[config.mk]
export PLATFORM = ihp-sg13g2
export DESIGN_NAME = aes_round_key_buffer
export DESIGN_NICKNAME = d
export VERILOG_FILES = /design/src/rtl/aes_round_key_buffer.sv
export SDC_FILE = /design/constraint.sdc
export NUM_CORES = 2
export LEC_CHECK = 0
export BUFFER_PORTS_ARGS = -buffer_cell sg13g2_buf_2
export CAP_MARGIN = 20
export CORE_ASPECT_RATIO = 2
export CORE_MARGIN = 18
export CORE_UTILIZATION = 55
export CTS_CLUSTER_DIAMETER = 200
export DETAILED_ROUTE_END_ITERATION = 7
export PLACE_DENSITY_LB_ADDON = 0.08
export SYNTH_ARGS = -nofsm -noshare
export SYNTH_HDL_FRONTEND = slang
export SYNTH_SLANG_ARGS = --single-unit
[constraint.sdc]
create_clock -name clk -period 3.85 [get_ports clk]
set_input_delay 0.385 -clock clk [delete_from_list [all_inputs] [get_ports clk]]
set_output_delay 0.385 -clock clk [all_outputs]
set_load 0.02 [all_outputs]
[src/rtl/aes_round_key_buffer.sv]
// Round-key store for the AES datapath: fills k0..kNr over valid/ready and
// serves the key for the requested round, forward for encrypt, reversed for decrypt.
module aes_round_key_buffer #(
    parameter int KEY_W    = 128,
    parameter int MAX_KEYS = 15
) (
    input  logic             clk,
    input  logic             reset,
    input  logic [1:0]       mode,
    input  logic             load,
    input  logic [KEY_W-1:0] key_in,
    input  logic             key_valid,
    output logic             key_ready,
    input  logic [3:0]       round,
    input  logic             enc_dec,
    output logic [KEY_W-1:0] round_key,
    output logic             keys_ready,
    output logic             mode_err,
    output logic             range_err
);

    typedef enum logic [1:0] {
        S_IDLE,
        S_FILL,
        S_FULL
    } state_t;

    state_t           state_q, state_d;
    logic [3:0]       count_q, count_d;
    logic [1:0]       mode_reg_q, mode_reg_d;
    logic             mode_err_q, mode_err_d;
    logic             range_err_q, range_err_d;
    logic [KEY_W-1:0] round_key_q, round_key_d;
    logic [KEY_W-1:0] mem_q [MAX_KEYS];

    logic       wr_en;
    logic       load_ok;
    logic       load_bad;
    logic [3:0] nr;
    logic [3:0] idx;

    assign load_ok  = load && (mode != 2'b11);
    assign load_bad = load && (mode == 2'b11);

    // Nr follows the latched key size so a live mode change cannot disturb reads
    always_comb begin
        case (mode_reg_q)
            2'b01:   nr = 4'd12;
            2'b10:   nr = 4'd14;
            default: nr = 4'd10;
        endcase
    end

    always_comb begin
        state_d    = state_q;
        count_d    = count_q;
        mode_reg_d = mode_reg_q;
        mode_err_d = mode_err_q;
        wr_en      = 1'b0;
        if (load_bad) begin
            state_d    = S_IDLE;
            mode_err_d = 1'b1;
        end else if (load_ok) begin
            state_d    = S_FILL;
            count_d    = 4'd0;
            mode_reg_d = mode;
            mode_err_d = 1'b0;
        end else begin
            case (state_q)
                S_FILL: begin
                    if (key_valid) begin
                        wr_en = 1'b1;
                        if (count_q == nr) begin
                            state_d = S_FULL;
                        end else begin
                            count_d = count_q + 4'd1;
                        end
                    end
                end
                default: ;
            endcase
        end
    end

    assign key_ready  = (state_q == S_FILL);
    assign keys_ready = (state_q == S_FULL);

    // Nr - round is only formed once round <= Nr, so idx never wraps
    always_comb begin
        round_key_d = '0;
        range_err_d = 1'b0;
        idx         = round;
        if (keys_ready) begin
            if (round <= nr) begin
                idx         = enc_dec ? (nr - round) : round;
                round_key_d = mem_q[idx];
            end else begin
                range_err_d = 1'b1;
            end
        end
    end

    always_ff @(posedge clk) begin
        if (wr_en) begin
            mem_q[count_q] <= key_in;
        end
    end

    always_ff @(posedge clk or posedge reset) begin
        if (reset) begin
            state_q     <= S_IDLE;
            count_q     <= 4'd0;
            mode_reg_q  <= 2'b00;
            mode_err_q  <= 1'b0;
            range_err_q <= 1'b0;
            round_key_q <= '0;
        end else begin
            state_q     <= state_d;
            count_q     <= count_d;
            mode_reg_q  <= mode_reg_d;
            mode_err_q  <= mode_err_d;
            range_err_q <= range_err_d;
            round_key_q <= round_key_d;
        end
    end

    assign round_key = round_key_q;
    assign mode_err  = mode_err_q;
    assign range_err = range_err_q;

endmodule

# Word-level counts from Yosys, hierarchy flattened
# Memories as Yosys holds them, arrays and structs flattened.
# Cells that the tools add are included.
totals:
  regBits: 138
  ram_bits: 1920
  in_bits: 139
  output_inout_bits: 132
  wordCells: 53
  memories: 1
memory_table:
  columns: ["name", "words", "width", "rd", "rd_ports_with_merged_regs", "wr", "line", "rtl"]
  rows:
  - ["mem_q", 15, 128, 1, 0, 1, "34", "logic [KEY_W-1:0] mem_q [MAX_KEYS];"]
op_classes:
  addsub: 2
  magnitude_cmp: 1
  eq_ne: 8
  mux: 23
  bitwise_logic: 1
  reduce_logical: 11
op_table:
  columns: ["op", "n"]
  rows:
  - ["$mux 128", 2]
  - ["$mux 4", 5]
  - ["$mux 1", 10]
  - ["$mux 2", 5]
  - ["$reduce_bool 3->1", 3]
  - ["$eq 2x2->1 const B", 3]
  - ["$pmux 3 s2", 1]
  - ["$reduce_bool 2->1", 3]
  - ["$add 4x1->4 const B", 1]
  - ["$eq 2x1->1 const B", 2]
  - ["$eq 4x4->1", 1]
  - ["$le 4x4->1", 1]
  - ["$ne 2x2->1 const B", 2]
  - ["$reduce_and 4->1", 1]
  - ["$sub 4x4->4", 1]
  - ["$reduce_and 3->1", 1]
  - ["$logic_and 1x1->1", 2]
  - ["$reduce_and 2->1", 1]
  - ["$not 1->1", 1]

# Longest topological paths before layout
depth:
  depth_word: 8
  ltp_mapped: 12
  mapped_depth_nobuf: 7

# Least setup slack after synthesis
# Ideal clock, no wire load.
synth_timing:
  path_type: "input to register"
  startpoint: "in round[0]"
  endpoint: "reg round_key_q[113] (netlist: round_key[113])"
  setup_time_ps: 123
  arrival_ps: 1415
  t_required_ps: 3727
  slack_ps: 2312
  cell_stages: 12
  n_path_buf: 5
  path_cell_list: "buf_8 nand2b_1 mux2_2 xnor2_1 buf_4 buf_16 buf_16 buf_16 mux4_1 mux2_1 nand2_1 o21ai_1"
synth_via:
  elab_chain_cells: 5
  elab_cells_between_ends: 6
  cone_classes: "add/sub: 1; order compare: 1; mux: 3; memory: 1"
synth_lines:
  columns: ["element", "line", "rtl"]
  rows:
  - ["from (decl)", "14", "input logic [3:0] round,"]
  - ["$sub 4x4->4", "95", "idx = enc_dec ? (nr - round) : round;"]
  - ["$mux 4", "95", null]
  - ["$mem_v2 15x128", null, null]
  - ["$mux 128 (*)", "94", "if (round <= nr) begin"]
  - ["$mux 128 (*)", "93", "if (keys_ready) begin"]
  - ["named net round_key_d[113]", "33", "logic [KEY_W-1:0] round_key_q, round_key_d;"]
  - ["to (signal assigned)", "123", "round_key_q <= round_key_d;"]
  - ["to (decl)", "33", null]
# The timed path passes the listed nets; every way through them passes the cells marked *.
# A chain may end at the register's enable or synchronous reset.

# Worst setup path after layout
layout_timing:
  startpoint: "in load"
  endpoint: "mem mem_q[9][87]"
layout_via:
  elab_chain_cells: 5
  elab_cells_between_ends: 6
  cone_classes: "mux: 4; reduce/logical: 2"
layout_lines:
  columns: ["element", "line", "rtl"]
  rows:
  - ["from (decl)", "10", "input logic load,"]
  - ["$logic_and 1x1->1", "42", "assign load_ok = load && (mode != 2'b11);"]
  - ["$mux 1", "63", "end else if (load_ok) begin"]
  - ["$mux 1 (*)", "60", "if (load_bad) begin"]
  - ["$mux 1 (*)", "104", "if (wr_en) begin"]
  - ["$mux 1 (not written as such) (*)", "105", "mem_q[count_q] <= key_in;"]
  - ["to (decl)", "34", null]
# Mark *: on every way between the ends. The rest lies on a longest branch, timed or not.

==> out/metrics.cfg <==
[clock_tree]
htree_levels=6
cts_tree=built
cts_root_buf=buf_16
cts.path.max_buffers=4
cts.sink_count=2058
cts_resized=0
clk-insertion-delay-late_ps=420
numCtsBuffers=331
cts_setup_buffers=0
clkTransAtPathRegs_ps=20

[yosys]
synthTopCellsByArea=dfrbpq_1, mux2_1, mux4_1, buf_8, buf_1
synth_top_area_cell=dfrbpq_1
syn-instance-count=6187
yosys_most_used_dff=dfrbpq_1
ys_seq_area_frac=0.581
area_share_of_the_largest_cell_type_after_synthesis=0.581
post_synth_instance_area_sq_um=173000
postSynthAreaPerCell_sq_um=28.0
ys_types=31
synthesis.yosys.warnings=1
seq_cells_post_synth=2058

[grt]
grt_overflow=0
grt.total_usage=0.121
first_global_vias=59937
grt_start_max_net_pins=9
antenna_found_initial=16
grt_pass1_wl_microns=501000

[setup_path]
r2r.worst_path.cells=7
cpMostUsedCell=buf_2
regToRegStartpoint=state_q[1]
worst_r2r_endpoint=mem_q[9][87]
critical-path-top-delay-family=simple AND/OR/NAND/NOR gates
ff2ff_setup_slack_ps=1080
critical_path.startpoint_type=input port
crit_path_end=mem_q[9][87]
setup.worst_path.class=in2reg
worst_ep_required_time_ps=4150
crit_fanout=8
worstSetupStartpoint=load
worstPathBufferInverterCount=4
critical_path.max_stage_delay_ps=820
setup.worst_path.end_class=flop
worstPathCellList=dlygate4sd3_1 > buf_2 > nand2b_2 > nor2_2 > nand3b_1 > nor2_1 > buf_2 > buf_1 > mux2_1
critical_path_arrival_ps=3260
critical_path_cell_count=9
crit_path_top_delay_cell=nor2_1

[route]
avgRoutedWirePerCell_microns=38.5
metal3_wirelength_microns=143000
finalWirelength_microns=343000
drt_iter0_markers=2355
detailroute.wirelength.metal4_microns=3470
detail_route.first_pass.iterations=5
drc=0
route.antenna.remaining_nets=0
routedLengthmetal2_microns=196000
vias=54227
detail_route.vias_per_cell=6.07

[sta]
timing.setup.tns_ps=0
slew_headroom=0.508
report.final.hold_viol_count=0
final-max-slew-violation-count=0
drv_fanout=1
min_period_over_period=0.768
max_clock_freq_mhz=338
period_needed_ps=2960
timing_worst_slew_pin_value_ps=1230
rsz_0062_raised_after_global_routing=false
setup_viol=0
skew_ps=12.8

[die]
ios=271
taps=0
row_count=209
initial_utilization=0.554
die_y_microns=830
die_w_microns=433
coreArea_sq_um=313000
fp.dieArea_sq_um=359000

[min_path]
worstHoldStart=mode[0]
hold_path_class=in2reg

[power]
p_per_area_nw_per_um2=266
peakVddDrop_mv=5.41
power_leakage_nw=8380

[cells_and_area]
post_route_cells_drive_above_1_share=0.0993
n_fill_cell=13879
areaGrowthSynthToFinish_pct=16.7
utilization=0.646
layout.nets=9050
finalInstanceArea_sq_um=202000

[placed_design]
place.gp.congestion=0.495
post-dp-hpwl_microns=257000
dpl_cell_area_sq_um=186000
io_buffers=270

[status]
failed_checks=fanout limit
status=finished, violations left

[flow_run]
timing.max_cap.violations=0

-- cell usage in the layout, fill, tap and decap left out, drive strengths merged, types with 13 or more instances in the layout --
master / netlist / routed
nor2: 271 / 271
tiehi: 1 / 1920
nand2: 133 / 133
o21ai: 131 / 131
buf: 709 / 1514
dfrbpq: 2058 / 2058
mux2: 2179 / 2179
dlygate4sd3: 0 / 13
nor3: 134 / 134
a21oi: 137 / 137
mux4: 384 / 384
-- where the power goes --
part	switching [mW]	total [mW]	internal, mW
sequential	0.373	30.7	30.3
combinational	1.58	3.37	1.79
clock	6.63	19.7	13.1
-- cell families after synthesis --
group           after synthesis  synth area share
other cells                   1         0.0000419
xor+xnor                      8          0.000670
compound gates              270            0.0141
simple gates                570            0.0294
flops                      2058             0.581
buf+inv                     717            0.0618
mux                        2563             0.312
-- what timing repair did --
item                                   in CTS  in global routing
endpoints found under the hold margin      20                  3
setup endpoints to repair                   0                  0
hold buffers                               11                  2
-- stage by stage --
step                hold WS (ps)  total power, mW  cells  setup WS (ps)
floorplan                    299             33.6   8106            901
global placement             290             34.2   8565            813
detailed placement           297             34.3   8565            781
CTS                         2.41             53.8   8922            995
global route               0.604             54.9   8925            816
finish                       160             53.8   8928            893
-- cells in the mapped netlist (5+ instances only) --
cell type / n
nand2b_1: 7
buf_16: 25
nor3_1: 51
inv_1: 8
nor2_1: 267
mux4_1: 384
buf_1: 287
nand2_1: 132
xor2_1: 5
nor3_2: 83
buf_8: 228
o21ai_1: 131
dfrbpq_1: 2058
a21oi_1: 137
buf_4: 100
buf_2: 69
mux2_1: 2178
-- metal layers --
layer / track usage / vias up / share of wire
Metal5: 0 / - / 0.00033
Metal3: 0.182 / 491 / 0.42
Metal2: 0.313 / 25794 / 0.57
Metal4: 0.00106 / 12 / 0.010
Metal1: - / 27930 / -
-- how the worst min path moves through the flow --
| stage | cells past startpoint | endpoint | slack, ps |
|---|---|---|---|
| final | 2 | mode_reg_q[0] | 160 |
| after global routing | 2 | mode_reg_q[1] | 0.6 |
| after CTS | 2 | mode_reg_q[0] | 2 |
| after detailed placement | 2 | mode_err | 300 |
| after global placement | 2 | mode_err | 290 |
| after floorplan | 1 | mem_q[5][100] | 300 |
-- registers in the layout, indices dropped and copies added (netlist names) --
name / flops
mem_q: 1920
round_key: 128
count_q: 4
mode_reg_q: 2
state_q: 2
mode_err: 1
range_err: 1
-- cell type report --
type,instances,area [sq um],share of cell area
Antenna cell,4,21.8,0.000108
Clock buffer,346,15700,0.0775
Inverter,8,43.5,0.000215
Multi-Input combinational cell,3411,61800,0.306
Sequential cell,2058,101000,0.498
Tie cell,1920,13900,0.0688
Timing Repair Buffer,1181,10100,0.0497
No activity file was read; power rests on OpenSTA's default activity.
